**config.mk**
```make
export PLATFORM = asap7
export DESIGN_NAME = rf_onehot_wr_flat
export DESIGN_NICKNAME = d
export VERILOG_FILES = /design/src/rtl/rf_onehot_wr_if.sv /design/src/rtl/rf_onehot_wr.sv /design/src/flat_wrapper.sv
export SDC_FILE = /design/constraint.sdc
export NUM_CORES = 1
export LEC_CHECK = 0
export BUFFER_PORTS_ARGS = -buffer_cell BUFx2_ASAP7_75t_R
export CORE_MARGIN = 1
export CORE_UTILIZATION = 55
export CORNER = TC
export DETAILED_ROUTE_END_ITERATION = 8
export GPL_TIMING_DRIVEN = 0
export PLACE_DENSITY_LB_ADDON = 0.25
export SYNTH_ARGS = -nofsm -noshare
export SYNTH_HDL_FRONTEND = slang
export SYNTH_SLANG_ARGS = --single-unit
```
**constraint.sdc**
```tcl
# times in ps, capacitances in fF
create_clock -name clk -period 300 [get_ports clk]
set_clock_uncertainty 10 [all_clocks]
set_input_delay 15 -clock clk [delete_from_list [all_inputs] [get_ports clk]]
set_output_delay 15 -clock clk [all_outputs]
set_load 2 [all_outputs]
```
**src/rtl/rf_onehot_wr_if.sv**
```systemverilog
// rf_onehot_wr_if -- register file access bundle.
// One write port (one-hot select from the 3:8 decoder) and two binary-select
// read ports, plus the illegal-select flag.
//   master : drives selects/write data and observes read data and err
//   slave  : the register file itself
interface rf_onehot_wr_if #(parameter int N = 16);
  logic [2:0]   read1RegSel;
  logic [2:0]   read2RegSel;
  logic [7:0]   writeRegSel;
  logic [N-1:0] writeData;
  logic         writeEn;
  logic [N-1:0] read1Data;
  logic [N-1:0] read2Data;
  logic         err;

  modport master (
    output read1RegSel, read2RegSel, writeRegSel, writeData, writeEn,
    input  read1Data, read2Data, err
  );

  modport slave (
    input  read1RegSel, read2RegSel, writeRegSel, writeData, writeEn,
    output read1Data, read2Data, err
  );
endinterface

```
**src/rtl/rf_onehot_wr.sv**
```systemverilog
// rf_onehot_wr -- 8 x N general-purpose register file, one-hot write select.
// Ports:
//   clk  : rising-edge clock
//   rst  : synchronous active-high reset, clears R0..R7, beats any write
//   bus  : rf_onehot_wr_if.slave
//            read1RegSel/read2RegSel -> read1Data/read2Data (combinational)
//            writeEn/writeRegSel/writeData -> R[i] on next edge if select one-hot
//            err : writeEn with zero or multi-hot select (0 while rst)
// Optional build macro RF_BYPASS_EN: a legal same-cycle write to the register
// being read is forwarded to the read port (write-before-read). Without it,
// reads always return stored contents.
module rf_onehot_wr #(
  parameter int N = 16
) (
  input logic           clk,
  input logic           rst,
  rf_onehot_wr_if.slave bus
);

  logic [N-1:0] regs [8];
  logic [7:0]   sel_m1;
  logic         sel_onehot;
  logic         wr_ok;

  // x & (x-1) clears the lowest set bit: zero result with x!=0 means one-hot.
  assign sel_m1     = bus.writeRegSel - 8'd1;
  assign sel_onehot = (|bus.writeRegSel) && !(|(bus.writeRegSel & sel_m1));
  assign wr_ok      = bus.writeEn && sel_onehot;
  assign bus.err    = bus.writeEn && !sel_onehot && !rst;

  always_ff @(posedge clk) begin
    if (rst) begin
      for (int i = 0; i < 8; i++) regs[i] <= '0;
    end else if (wr_ok) begin
      for (int i = 0; i < 8; i++)
        if (bus.writeRegSel[i]) regs[i] <= bus.writeData;
    end
  end

`ifdef RF_BYPASS_EN
  logic byp1, byp2;
  // wr_ok already implies a legal select, so indexing the one-hot by the
  // read select is an exact match test.
  assign byp1 = wr_ok && !rst && bus.writeRegSel[bus.read1RegSel];
  assign byp2 = wr_ok && !rst && bus.writeRegSel[bus.read2RegSel];
  assign bus.read1Data = byp1 ? bus.writeData : regs[bus.read1RegSel];
  assign bus.read2Data = byp2 ? bus.writeData : regs[bus.read2RegSel];
`else
  assign bus.read1Data = regs[bus.read1RegSel];
  assign bus.read2Data = regs[bus.read2RegSel];
`endif

endmodule

```
**src/flat_wrapper.sv**
```systemverilog
// flat-port wrapper written by rule: the top's interface ports become plain ports
module rf_onehot_wr_flat 
#(
  parameter int N = 16
)
  (clk, rst, bus_read1RegSel, bus_read2RegSel, bus_writeRegSel, bus_writeData, bus_writeEn, bus_read1Data, bus_read2Data, bus_err);
  rf_onehot_wr_if #(.N(N)) bus_i ();
  input logic clk;
  input logic rst;
  input wire logic [$bits(bus_i.read1RegSel)-1:0] bus_read1RegSel;
  input wire logic [$bits(bus_i.read2RegSel)-1:0] bus_read2RegSel;
  input wire logic [$bits(bus_i.writeRegSel)-1:0] bus_writeRegSel;
  input wire logic [$bits(bus_i.writeData)-1:0] bus_writeData;
  input wire logic [$bits(bus_i.writeEn)-1:0] bus_writeEn;
  output wire logic [$bits(bus_i.read1Data)-1:0] bus_read1Data;
  output wire logic [$bits(bus_i.read2Data)-1:0] bus_read2Data;
  output wire logic [$bits(bus_i.err)-1:0] bus_err;
  assign bus_i.read1RegSel = bus_read1RegSel;
  assign bus_i.read2RegSel = bus_read2RegSel;
  assign bus_i.writeRegSel = bus_writeRegSel;
  assign bus_i.writeData = bus_writeData;
  assign bus_i.writeEn = bus_writeEn;
  assign bus_read1Data = bus_i.read1Data;
  assign bus_read2Data = bus_i.read2Data;
  assign bus_err = bus_i.err;
  rf_onehot_wr #(.N(N)) u_core (.clk(clk), .rst(rst), .bus(bus_i));
endmodule
```
**asap7_excerpts/config.mk**
```make
# Excerpt of asap7/config.mk
# A value set with ?= is a default, which the design's own settings replace.
export DONT_USE_CELLS          = *x1p*_ASAP7* *xp*_ASAP7*
export DONT_USE_CELLS          += SDF* ICG*
export PLACE_DENSITY ?= 0.60
export MIN_ROUTING_LAYER       ?= M2
export MIN_CLK_ROUTING_LAYER   ?= M4
export MAX_ROUTING_LAYER       ?= M7
```
**asap7_excerpts/tech.lef**
```lef
# Excerpt of asap7/lef/asap7_tech_1x_201209.lef
LAYER M1
  TYPE ROUTING ;
  DIRECTION VERTICAL ;
  PITCH 0.036 ;
  WIDTH 0.018 ;
END M1
LAYER M2
  TYPE ROUTING ;
  DIRECTION HORIZONTAL ;
  WIDTH 0.018 ;
  PITCH 0.045 0.036 ;
END M2
LAYER M3
  TYPE ROUTING ;
  DIRECTION VERTICAL ;
  PITCH 0.036 ;
  WIDTH 0.018 ;
END M3
LAYER M4
  TYPE ROUTING ;
  DIRECTION HORIZONTAL ;
  PITCH 0.048 ;
  WIDTH 0.024 ;
END M4
LAYER M5
  TYPE ROUTING ;
  DIRECTION VERTICAL ;
  PITCH 0.048 ;
  WIDTH 0.024 ;
END M5
LAYER M6
  TYPE ROUTING ;
  DIRECTION HORIZONTAL ;
  PITCH 0.064 ;
  WIDTH 0.032 ;
END M6
LAYER M7
  TYPE ROUTING ;
  DIRECTION VERTICAL ;
  PITCH 0.064 ;
  WIDTH 0.032 ;
  TYPE ROUTING ;
  DIRECTION VERTICAL ;
END M7
# Excerpt of asap7/lef/asap7sc7p5t_28_R_1x_220121a.lef
SITE asap7sc7p5t
  CLASS CORE ;
  SIZE 0.054 BY 0.270 ;
END asap7sc7p5t
```
**asap7_excerpts/setRC.tcl**
```tcl
# Excerpt of asap7/setRC.tcl
# kohm/um and fF/um, for estimates until the routed wires are extracted.
set_layer_rc -layer M2 -resistance 4.62311E-02 -capacitance 1.84542E-01
set_layer_rc -layer M3 -resistance 3.63251E-02 -capacitance 1.53955E-01
set_layer_rc -layer M4 -resistance 2.03083E-02 -capacitance 1.89434E-01
set_layer_rc -layer M5 -resistance 1.93005E-02 -capacitance 1.71593E-01
set_layer_rc -layer M6 -resistance 1.18619E-02 -capacitance 1.76146E-01
set_layer_rc -layer M7 -resistance 1.25311E-02 -capacitance 1.47030E-01
set_wire_rc -signal -resistance 3.23151E-02 -capacitance 1.73323E-01
set_wire_rc -clock -resistance 5.13971E-02 -capacitance 1.44549E-01
```
**asap7_excerpts/cells.lib**
```liberty
/* Parts of the Liberty data used for synthesis and timing (excerpt, values as in the source).
   Cells: for some kinds of gate, the type with the most total area after synthesis (run 1). Some
   cells of the worst setup path after synthesis (run 1) are included. Some of that path's arcs have
   their delay table, with only the index points near the path's slews and loads. Where several
   tables fit an arc's edges, the slowest sets its delay; tables that set no delay on this path are
   left out. Further tables are examples, with their first few index points only. Units and nominal
   conditions, the same in each file, are given once. Other cells, attributes and tables are
   omitted. */
/* asap7/lib/NLDM/asap7sc7p5t_AO_RVT_TT_nldm_211120.lib.gz */
library (asap7sc7p5t_AO_RVT_TT_nldm_211120) {
  delay_model : table_lookup;
  capacitive_load_unit (1,ff);
  leakage_power_unit : "1pW";
  time_unit : "1ps";
  voltage_unit : "1V";
  input_threshold_pct_fall : 50;
  input_threshold_pct_rise : 50;
  nom_temperature : 25;
  nom_voltage : 0.7;
  output_threshold_pct_fall : 50;
  output_threshold_pct_rise : 50;
  slew_lower_threshold_pct_fall : 10;
  slew_lower_threshold_pct_rise : 10;
  slew_upper_threshold_pct_fall : 90;
  slew_upper_threshold_pct_rise : 90;
  operating_conditions (PVT_0P7V_25C) {
    process : 1;
    temperature : 25;
    voltage : 0.7;
  }
  cell (AO21x1_ASAP7_75t_R) {
    area : 0.08748;
    leakage_power () {
      value : 121.333;
    }
    pin (Y) {
      direction : output;
      function : "(A1 * A2) + (B)";
    }
    pin (A1) {
      direction : input;
      capacitance : 0.556025;
    }
    pin (A2) {
      direction : input;
      capacitance : 0.57002;
    }
    pin (B) {
      direction : input;
      capacitance : 0.570737;
    }
  }
}
/* asap7/lib/NLDM/asap7sc7p5t_INVBUF_RVT_TT_nldm_220122.lib.gz */
library (asap7sc7p5t_INVBUF_RVT_TT_nldm_211120) {
  lu_table_template (delay_template_7x7_x1) {
    variable_1 : input_net_transition;
    variable_2 : total_output_net_capacitance;
  }
  cell (BUFx3_ASAP7_75t_R) {
    area : 0.08748;
    pin (Y) {
      direction : output;
      function : "A";
      timing () {
        related_pin : "A";
        timing_sense : positive_unate;
        timing_type : combinational;
        cell_fall (delay_template_7x7_x1) {
          index_1 ("5, 10, 20");
          index_2 ("2.88, 5.76");
          values ( \
            "18.8667, 22.6254", \
            "20.5664, 24.3236", \
            "24.2364, 27.9728" \
          );
        }
      }
    }
    pin (A) {
      direction : input;
      capacitance : 0.62959;
    }
  }
  cell (INVx1_ASAP7_75t_R) {
    area : 0.04374;
    leakage_power () {
      value : 51.1588;
    }
    pin (Y) {
      direction : output;
      function : "!A";
    }
    pin (A) {
      direction : input;
      capacitance : 0.619928;
    }
  }
}
/* asap7/lib/NLDM/asap7sc7p5t_OA_RVT_TT_nldm_211120.lib.gz */
library (asap7sc7p5t_OA_RVT_TT_nldm_211120) {
  lu_table_template (delay_template_7x7_x1) {
    variable_1 : input_net_transition;
    variable_2 : total_output_net_capacitance;
  }
  cell (OA211x2_ASAP7_75t_R) {
    area : 0.11664;
    leakage_power () {
      value : 158.446;
    }
    pin (Y) {
      direction : output;
      function : "(A1 * B * C) + (A2 * B * C)";
      timing () {
        related_pin : "B";
        timing_sense : positive_unate;
        timing_type : combinational;
        when : "(A1 * !A2 * C)";
        cell_rise (delay_template_7x7_x1) {
          index_1 ("10, 20");
          index_2 ("1.44, 2.88, 5.76");
          values ( \
            "28.1596, 32.3016, 39.224", \
            "30.5514, 34.6914, 41.607" \
          );
        }
      }
    }
    pin (A1) {
      direction : input;
      capacitance : 0.488092;
    }
    pin (A2) {
      direction : input;
      capacitance : 0.516908;
    }
    pin (B) {
      direction : input;
      capacitance : 0.393812;
    }
    pin (C) {
      direction : input;
      capacitance : 0.404454;
    }
  }
}
/* asap7/lib/NLDM/asap7sc7p5t_SEQ_RVT_TT_nldm_220123.lib */
library (asap7sc7p5t_SEQ_RVT_TT_nldm_220123) {
  power_lut_template (passive_power_template_7x1) {
    variable_1 : input_transition_time;
  }
  cell (DFFHQNx1_ASAP7_75t_R) {
    area : 0.2916;
    leakage_power () {
      value : 229.737;
    }
    pin (QN) {
      direction : output;
      function : "IQN";
    }
    pin (CLK) {
      direction : input;
      capacitance : 0.474736;
      internal_power () {
        when : "(!D * !QN)";
        fall_power (passive_power_template_7x1) {
          index_1 ("5, 10");
          values ( \
            "0.573837, 0.570405" \
          );
        }
      }
    }
    pin (D) {
      direction : input;
      capacitance : 0.558822;
    }
    ff (IQN,IQNN) {
      clocked_on : "CLK";
      next_state : "!D";
    }
  }
}
/* asap7/lib/NLDM/asap7sc7p5t_SIMPLE_RVT_TT_nldm_211120.lib.gz */
library (asap7sc7p5t_SIMPLE_RVT_TT_nldm_211120) {
  lu_table_template (delay_template_7x7_x1) {
    variable_1 : input_net_transition;
    variable_2 : total_output_net_capacitance;
  }
  cell (NAND2x1_ASAP7_75t_R) {
    area : 0.08748;
    leakage_power () {
      value : 91.2355;
    }
    pin (Y) {
      direction : output;
      function : "(!A) + (!B)";
      timing () {
        related_pin : "B";
        timing_sense : negative_unate;
        timing_type : combinational;
        cell_rise (delay_template_7x7_x1) {
          index_1 ("10, 20, 40");
          index_2 ("0.72, 1.44");
          values ( \
            "10.162, 13.1686", \
            "13.3084, 16.7799", \
            "17.7759, 22.5123" \
          );
        }
      }
    }
    pin (A) {
      direction : input;
      capacitance : 0.990183;
    }
    pin (B) {
      direction : input;
      capacitance : 0.990331;
    }
  }
  cell (OR5x1_ASAP7_75t_R) {
    area : 0.11664;
    pin (Y) {
      direction : output;
      function : "(A) + (B) + (C) + (D) + (E)";
      timing () {
        related_pin : "E";
        timing_sense : positive_unate;
        timing_type : combinational;
        cell_fall (delay_template_7x7_x1) {
          index_1 ("5, 10");
          index_2 ("0.72, 1.44");
          values ( \
            "45.4282, 49.9858", \
            "46.5301, 51.051" \
          );
        }
      }
    }
    pin (A) {
      direction : input;
      capacitance : 0.516661;
    }
    pin (B) {
      direction : input;
      capacitance : 0.469667;
    }
    pin (C) {
      direction : input;
      capacitance : 0.468006;
    }
    pin (D) {
      direction : input;
      capacitance : 0.468636;
    }
    pin (E) {
      direction : input;
      capacitance : 0.505944;
    }
  }
}
```
# Word-level counts from Yosys, hierarchy flattened
# Memories as Yosys holds them, arrays and structs flattened.
# Cells that the tools add are included.
# totals
ff_bits,0
latchBits,0
mem_bits_rw,128
romBits,0
in_bits,33
out_inout_bits,33
wordCells,62
n_memories,1
# op_classes
add_sub_neg,1
n_mul,0
div_mod_pow,0
magnitude_cmp,0
n_eq_ne,0
shift,0
muxes,42
n_bitwise,9
n_reduce_logical,9
# mem_list
memory,words,word_bits,read_ports,rd_ports_with_merged_regs,write_ports,line_no,text
u_core.regs,8,16,2,0,8,rf_onehot_wr.sv:20,logic [N-1:0] regs [8];
# ops
cell,n
$mux 16,8
$mux 1,34
$reduce_or 8->1,2
$and 8x8->8,1
$or 1x1->1,8
$sub 8x1->8 const B,1
$logic_and 1x1->1,4
$logic_not 1->1,3

# Logic depth before layout (Yosys ltp)
# Gate-level depths: netlist (run 1).
# depth
word_depth,10
mapped_depth,7
mapped_depth_nobuf,5

# Worst setup path before layout (run 1)
# Ideal clock, no wire load.
# synth_path
kind,input port to flip-flop
start,input port bus_writeRegSel[3]
end,memory u_core.regs[7][10]
setup_ps,20.1
arrival_time_ps,228.3
required_time_ps,269.9
path_slack_ps,41.6
cell_stages,7
path_buffers,2
path_cell_list,OR5x1 > BUFx3 > OR3x1 > OR3x2 > BUFx6f > NAND2x1 > OA211x2
# synth_rtl
element,line_no,text
start: declaration,flat_wrapper.sv:12,input wire logic [$bits(bus_i.writeRegSel)-1:0] bus_writeRegSel;
end: declaration,rf_onehot_wr.sv:20,

# Cells and area after synthesis (run 1), for the excerpt's cell types
# synth_cells_by_type
cell_type,n,total_area_um2
DFFHQNx1,128,37.325
OA211x2,159,18.546
NAND2x1,161,14.084
AO21x1,112,9.798
INVx1,110,4.811
BUFx3,12,1.050
OR5x1,1,0.117
types not in the excerpt (17),277,25.982
total,960,111.712

# Slew, load and delay along the worst setup path after synthesis (run 1)
# Ideal clock, no wire load.
# synth_launch
kind,input port to flip-flop
port_arrival_ps,15.0
# synth_path_arcs
cell_type,pins,edge_in_out,in_slew_ps,load_cap_fF,cell_delay_ps,t_out_ps
OR5x1,E to Y,fall to fall,0.0,0.63,43.7,58.7
BUFx3,A to Y,fall to fall,15.5,4.52,24.7,83.5
OR3x1,C to Y,fall to fall,14.9,1.16,32.3,115.8
OR3x2,C to Y,fall to fall,15.0,5.02,46.2,162.0
BUFx6f,A to Y,fall to fall,26.8,9.90,28.3,190.3
NAND2x1,B to Y,fall to rise,16.3,0.39,10.6,200.9
OA211x2,B to Y,rise to rise,17.2,0.56,27.4,228.3
# synth_capture
arrival_time_ps,228.3
required_time_ps,269.9
path_slack_ps,41.6

==> results.py, run 1 <==
metrics = {
    "setup_path": {
        "worstSetupEndpointType": "output port",
        "crit_required_ps": 275,
        "r2r-end": "u_core.regs[1][3]",
        "critPathMaxFanout": 3,
        "r2r_cells": 5,
        "arrival_ps": 273,
        "r2r_setup_slack_ps": 129,
        "startpoint_type": "flop",
        "r2r-start": "u_core.regs[1][3]",
        "path_class": "flop to output port",
    },
    "drt": {
        "detail-route-antenna-nets": 0,
        "totalWireLength_mm": 3.17,
        "vias": 9974,
        "viasPerCell": 7.85,
        "wirelength_m2_mm": 1.10,
        "wl_m4_um": 457,
        "m3_length_mm": 1.55,
        "drt-initial-drc-count": 259,
        "drc": 0,
        "wl_per_cell_um": 2.50,
        "firstDrtPassIters": 4,
    },
    "place": {
        "placed_area_um2": 119,
        "port_buffers": 62,
        "place_hpwl_mm": 2.23,
        "dp_slack_ps": -1.47,
        "place_congestion": 0.610,
        "placed_cells": 1126,
    },
    "synthesis": {
        "netlist_area_um2": 112,
        "ys_types": 24,
        "ys_ff_latch": 128,
        "synthesis.instances": 960,
        "yosys_warnings": 1,
        "synth_area_per_cell_um2": 0.116,
        "synth_nets": 993,
        "ys_seq_area_share_pct": 33.4,
    },
    "clock_tree": {
        "numClockSinks": 128,
        "htree_levels": 4,
        "cts_buffer_depth": 2,
        "clkSlewWorstSetupHoldPaths_ps": 16,
        "cts_tree": "done",
        "cts_made_buffers": 17,
        "ctsRootBufferMaster": "BUFx4",
        "clock_latency_ps": 84,
    },
    "finish": {
        "finalNonFillerCells": 1270,
        "regArea_um2": 37.3,
        "reg.largest.list": "u_core.regs x128",
        "drive_gt1_share_pct": 43.5,
        "mostFrequentLayoutCell": "BUFx2",
        "stdcell_area_um2": 136,
        "multiInputGateArea_um2": 63.1,
        "fin_nets": 1189,
        "fillCellCount": 1084,
        "regMostFlops": "u_core.regs",
        "diodes": 0,
        "largest_reg_flops": 128,
        "area_delta_synth_final_pct": 21.4,
        "final_cell_mix": "178 x BUFx2, 161 x NAND2x1, 159 x OA211x2, 128 x DFFHQNx1, 112 x AO21x1",
    },
    "sta": {
        "hold_viol": 0,
        "grt_setup_unrepaired": "yes",
        "fin_crit_ps": 298,
        "relSlewSlack_pct": 76.9,
        "maxSlewViolCount": 0,
        "fin_crit_sh_pct": 99.3,
        "hold_ws_ps": 3.03,
        "final.setup.tns_ps": 0,
        "setup_violations": 0,
        "tightest_slew_ps": 74.0,
        "max_freq_ghz": 3.36,
        "fin_ws_ps": 2.14,
    },
    "min_path": {
        "hold_end": "u_core.regs[4][0]",
        "hold_depth": 5,
        "min-delay-start": "rst",
        "hp-class": "input pin to flop",
    },
    "global_route": {
        "grt_max_degree": 17,
        "grt_pass1_wl_mm": 4.66,
        "grt_usage_pct": 14.3,
        "overflow": 0,
        "grt_pass1_vias": 8784,
    },
    "floorplan": {
        "die_h_um": 16.3,
        "die_width_um": 16.3,
        "fp.dieArea_um2": 264,
        "coreArea_um2": 199,
        "boundaryPins": 66,
        "rows": 52,
        "initial_core_util_pct": 56.0,
    },
    "run": {
        "maxCapViolCount": 0,
    },
    "pwr": {
        "ir_drop_mv": 5.98,
        "cellLeakagePower_nw": 140,
        "power.density_nw_per_um2": 9920,
    },
    "run_status": {
        "status": "completed",
    },
}
[worst max-delay path, stage by stage (launching register included)]
cell      delay (ps)
DFFHQNx1          65
NAND2x1           13
OA211x2           37
OR3x1             32
OA21x2            22
BUFx6f            18
[worst max path at each step]
stage	startpoint	to	slack (ps)	depth (start not counted)
floorplan	bus_writeRegSel[3]	u_core.regs[7][10]	42	7
global placement	bus_writeRegSel[3]	u_core.regs[5][12]	-2	8
detailed placement	bus_writeRegSel[3]	u_core.regs[5][12]	-1	8
CTS	u_core.regs[5][1]	bus_read2Data[1]	0.1	5
global route	u_core.regs[7][1]	bus_read1Data[1]	-5	5
finish	u_core.regs[7][1]	bus_read1Data[1]	2	5
[kinds of logic after synthesis]
kind of cell / share of synthesized area [%]
and+or+nand+nor: 23.4
DFF: 33.4
buffers and inverters: 10.1
AOI/OAI and AO/OA: 32.9
xor gates and xnor gates: 0.144
[layer usage]
layer | track usage [%] | vias to the layer above | share of wire (%)
M1 | - | 3709 | -
M2 | 33.2 | 5339 | 35
M3 | 29.3 | 861 | 49
M4 | 4.35 | 59 | 14
M5 | 2.43 | 6 | 1.6
M6 | 0 | 0 | 0.13
M7 | 0 | - | 0
[Yosys cell counts (all sizes together)]
master	instances	share of area, %
NAND2	161	13
OA211	159	17
DFFHQN	128	33
AO21	112	8.8
INV	110	4.3
BUF	82	5.8
AND3	52	4.4
OA21	48	4.4
OR3	40	3.2
NOR2	33	2.6
OAI21	17	1.8
AO221	6	0.78
AND2	2	0.16
AO211	2	0.42
OR2	2	0.16
OR4	2	0.18
AND5	1	0.10
AOI22	1	0.13
OR5	1	0.10
XNOR2	1	0.14
[power by group]
group	switching, W	internal (W)
combinational	0.000101	0.0000924
sequential	0.00000211	0.000511
clock	0.000217	0.000422
total	0.000321	0.00103
[area by class of cell]
type	count	area share, %
multi-input cells	640	46.5
flip-flops and latches	128	27.5
repair buffers	177	10.9
plain buffers	82	4.80
clock buffers	26	4.36
inverters	110	3.55
well taps	104	2.24
clock inverters	3	0.204
[repair_timing]
| action | CTS | global route |
|---|---|---|
| resized for setup | 0 | 46 |
| hold endpoints to repair | 128 | 0 |
| hold buffers | 81 | 0 |
| pin swaps | 1 | 79 |
| setup buffers | 6 | 28 |
| setup endpoints to repair | 5 | 32 |
[metrics by stage]
step | power [W] | util [%]
5_1_grt | 0.00137 | 68.0
3_3_place_gp | 0.000692 | 59.8
4_1_cts | 0.00133 | 66.1
2_1_floorplan | 0.000641 | -
3_5_place_dp | 0.000692 | 59.8
6_report | 0.00135 | 68.0
Note: power is estimated with default switching activity, not from simulation.
==> run 2, diff against run 1 <==
- RECOVER_POWER: default -> 25
==> results.py, run 2 (synthesis gave the netlist of run 1 again) <==
metrics = {
    "run_status": {
        "status": "completed",
    },
    "setup_path": {
        "path_class": "flop to output port",
        "crit_required_ps": 275,
        "critPathMaxFanout": 3,
        "slowest_delay_ps": 65,
        "cpMaxStageDelayCell": "DFFHQNx1",
        "worstSetupEndpointType": "output port",
        "worst-path-buf-inv": 1,
        "critPathTopFamily": "flip-flops",
        "startpoint_type": "flop",
        "arrival_ps": 273,
        "crit_chain": "NAND2x1 -> OA211x2 -> OR3x1 -> OA21x2 -> BUFx6f",
    },
    "place": {
        "dp_slack_ps": -1.47,
        "place_hpwl_mm": 2.23,
        "placed_cells": 1126,
        "placed_area_um2": 119,
        "place_congestion": 0.610,
        "port_buffers": 62,
    },
    "global_route": {
        "grt_max_degree": 17,
        "overflow": 0,
        "grt_pass1_vias": 8784,
        "grt_usage_pct": 14.3,
        "grt_pass1_wl_mm": 4.66,
    },
    "floorplan": {
        "fp.dieArea_um2": 264,
        "initial_core_util_pct": 56.0,
        "coreArea_um2": 199,
        "die_h_um": 16.3,
        "boundaryPins": 66,
        "rows": 52,
        "die_width_um": 16.3,
    },
    "sta": {
        "fin_ws_ps": 2.23,
        "fin_crit_sh_pct": 99.3,
        "fin_crit_ps": 298,
        "maxSlewViolCount": 0,
        "hold_viol": 0,
        "tightest_slew_ps": 75.2,
        "setup_violations": 0,
        "relSlewSlack_pct": 76.5,
        "hold_ws_ps": 4.40,
        "grt_setup_unrepaired": "yes",
        "max_freq_ghz": 3.36,
    },
    "clock_tree": {
        "numClockSinks": 128,
        "htree_levels": 4,
        "clkSlewWorstSetupHoldPaths_ps": 16,
        "cts_tree": "done",
        "clock_latency_ps": 84,
        "cts_made_buffers": 17,
        "cts_buffer_depth": 2,
        "ctsRootBufferMaster": "BUFx4",
    },
    "pwr": {
        "power.density_nw_per_um2": 9940,
        "ir_drop_mv": 5.54,
        "cellLeakagePower_nw": 140,
    },
    "finish": {
        "regArea_um2": 37.3,
        "fin_util_pct": 67.9,
        "finalNonFillerCells": 1270,
        "final_cell_mix": "182 x BUFx2, 161 x NAND2x1, 159 x OA211x2, 128 x DFFHQNx1, 112 x AO21x1",
        "fin_nets": 1189,
        "multiInputGateArea_um2": 62.9,
        "fillCellCount": 1089,
        "stdcell_area_um2": 135,
        "regMostFlops": "u_core.regs",
        "drive_gt1_share_pct": 43.2,
        "area_delta_synth_final_pct": 21.2,
        "diodes": 0,
        "largest_reg_flops": 128,
        "mostFrequentLayoutCell": "BUFx2",
        "reg.largest.list": "u_core.regs x128",
    },
    "drt": {
        "viasPerCell": 7.91,
        "vias": 10000,
        "totalWireLength_mm": 3.17,
        "firstDrtPassIters": 4,
        "drt-initial-drc-count": 297,
        "drc": 0,
        "detail-route-antenna-nets": 0,
        "wl_per_cell_um": 2.50,
    },
    "run": {
        "maxCapViolCount": 0,
    },
    "min_path": {
        "hp-class": "input pin to flop",
    },
}
-- run 2: per-layer routing --
layer	vias up	track usage (%)	routed length (um)	part of all wire, %
M7	-	0	0	0
M6	0	0	6	0.19
M5	7	2.43	51	1.6
M4	64	4.35	461	15
M3	857	29.3	1560	49
M2	5405	33.2	1090	34
M1	3709	-	-	-
-- run 2: tightest hold or removal path: cells and delay by family --
kind | cells | cell delay [ps]
AOI/OAI and AO/OA | 2 | 30
buffers and inverters | 3 | 66
-- run 2: path summary, 6_finish.rpt --
kind / to / from / cells after the start / slack (ps)
max: bus_read1Data[1] / u_core.regs[7][1] / 5 / 2
min: u_core.regs[4][0] / rst / 5 / 4
max reg2reg: u_core.regs[1][3] / u_core.regs[1][3] / 5 / 129
min reg2reg: u_core.regs[4][2] / u_core.regs[4][2] / 2 / 57
-- run 2: repair_timing --
action | 4_1_cts | 5_1_grt
setup buffers | 6 | 28
hold endpoints to repair | 128 | 0
hold buffers | 81 | 0
setup endpoints to repair | 5 | 32
resized for setup | 0 | 46
pin swaps | 1 | 79
-- run 2: final cells by class --
class,instances,share of cell area [%]
Inverter,110,3.55
Clock buffer,26,4.37
Multi-Input combinational cell,640,46.5
Timing Repair Buffer,177,10.9
Sequential cell,128,27.6
Clock inverter,3,0.205
Tap cell,104,2.24
Buffer,82,4.73
-- run 2: power breakdown --
group | switching (W) | total [W] | leakage, nW | internal [W]
combinational | 0.000101 | 0.000194 | 102 | 0.0000923
clock | 0.000217 | 0.000639 | 9.35 | 0.000422
sequential | 0.00000211 | 0.000513 | 28.0 | 0.000511
-- run 2: metrics by stage --
stage	TNS (ps)	power [W]
2_1_floorplan	0	0.000641
3_5_place_dp	-5.82	0.000692
4_1_cts	0	0.00133
3_3_place_gp	-3.40	0.000692
5_1_grt	-35.3	0.00137
6_report	0	0.00135
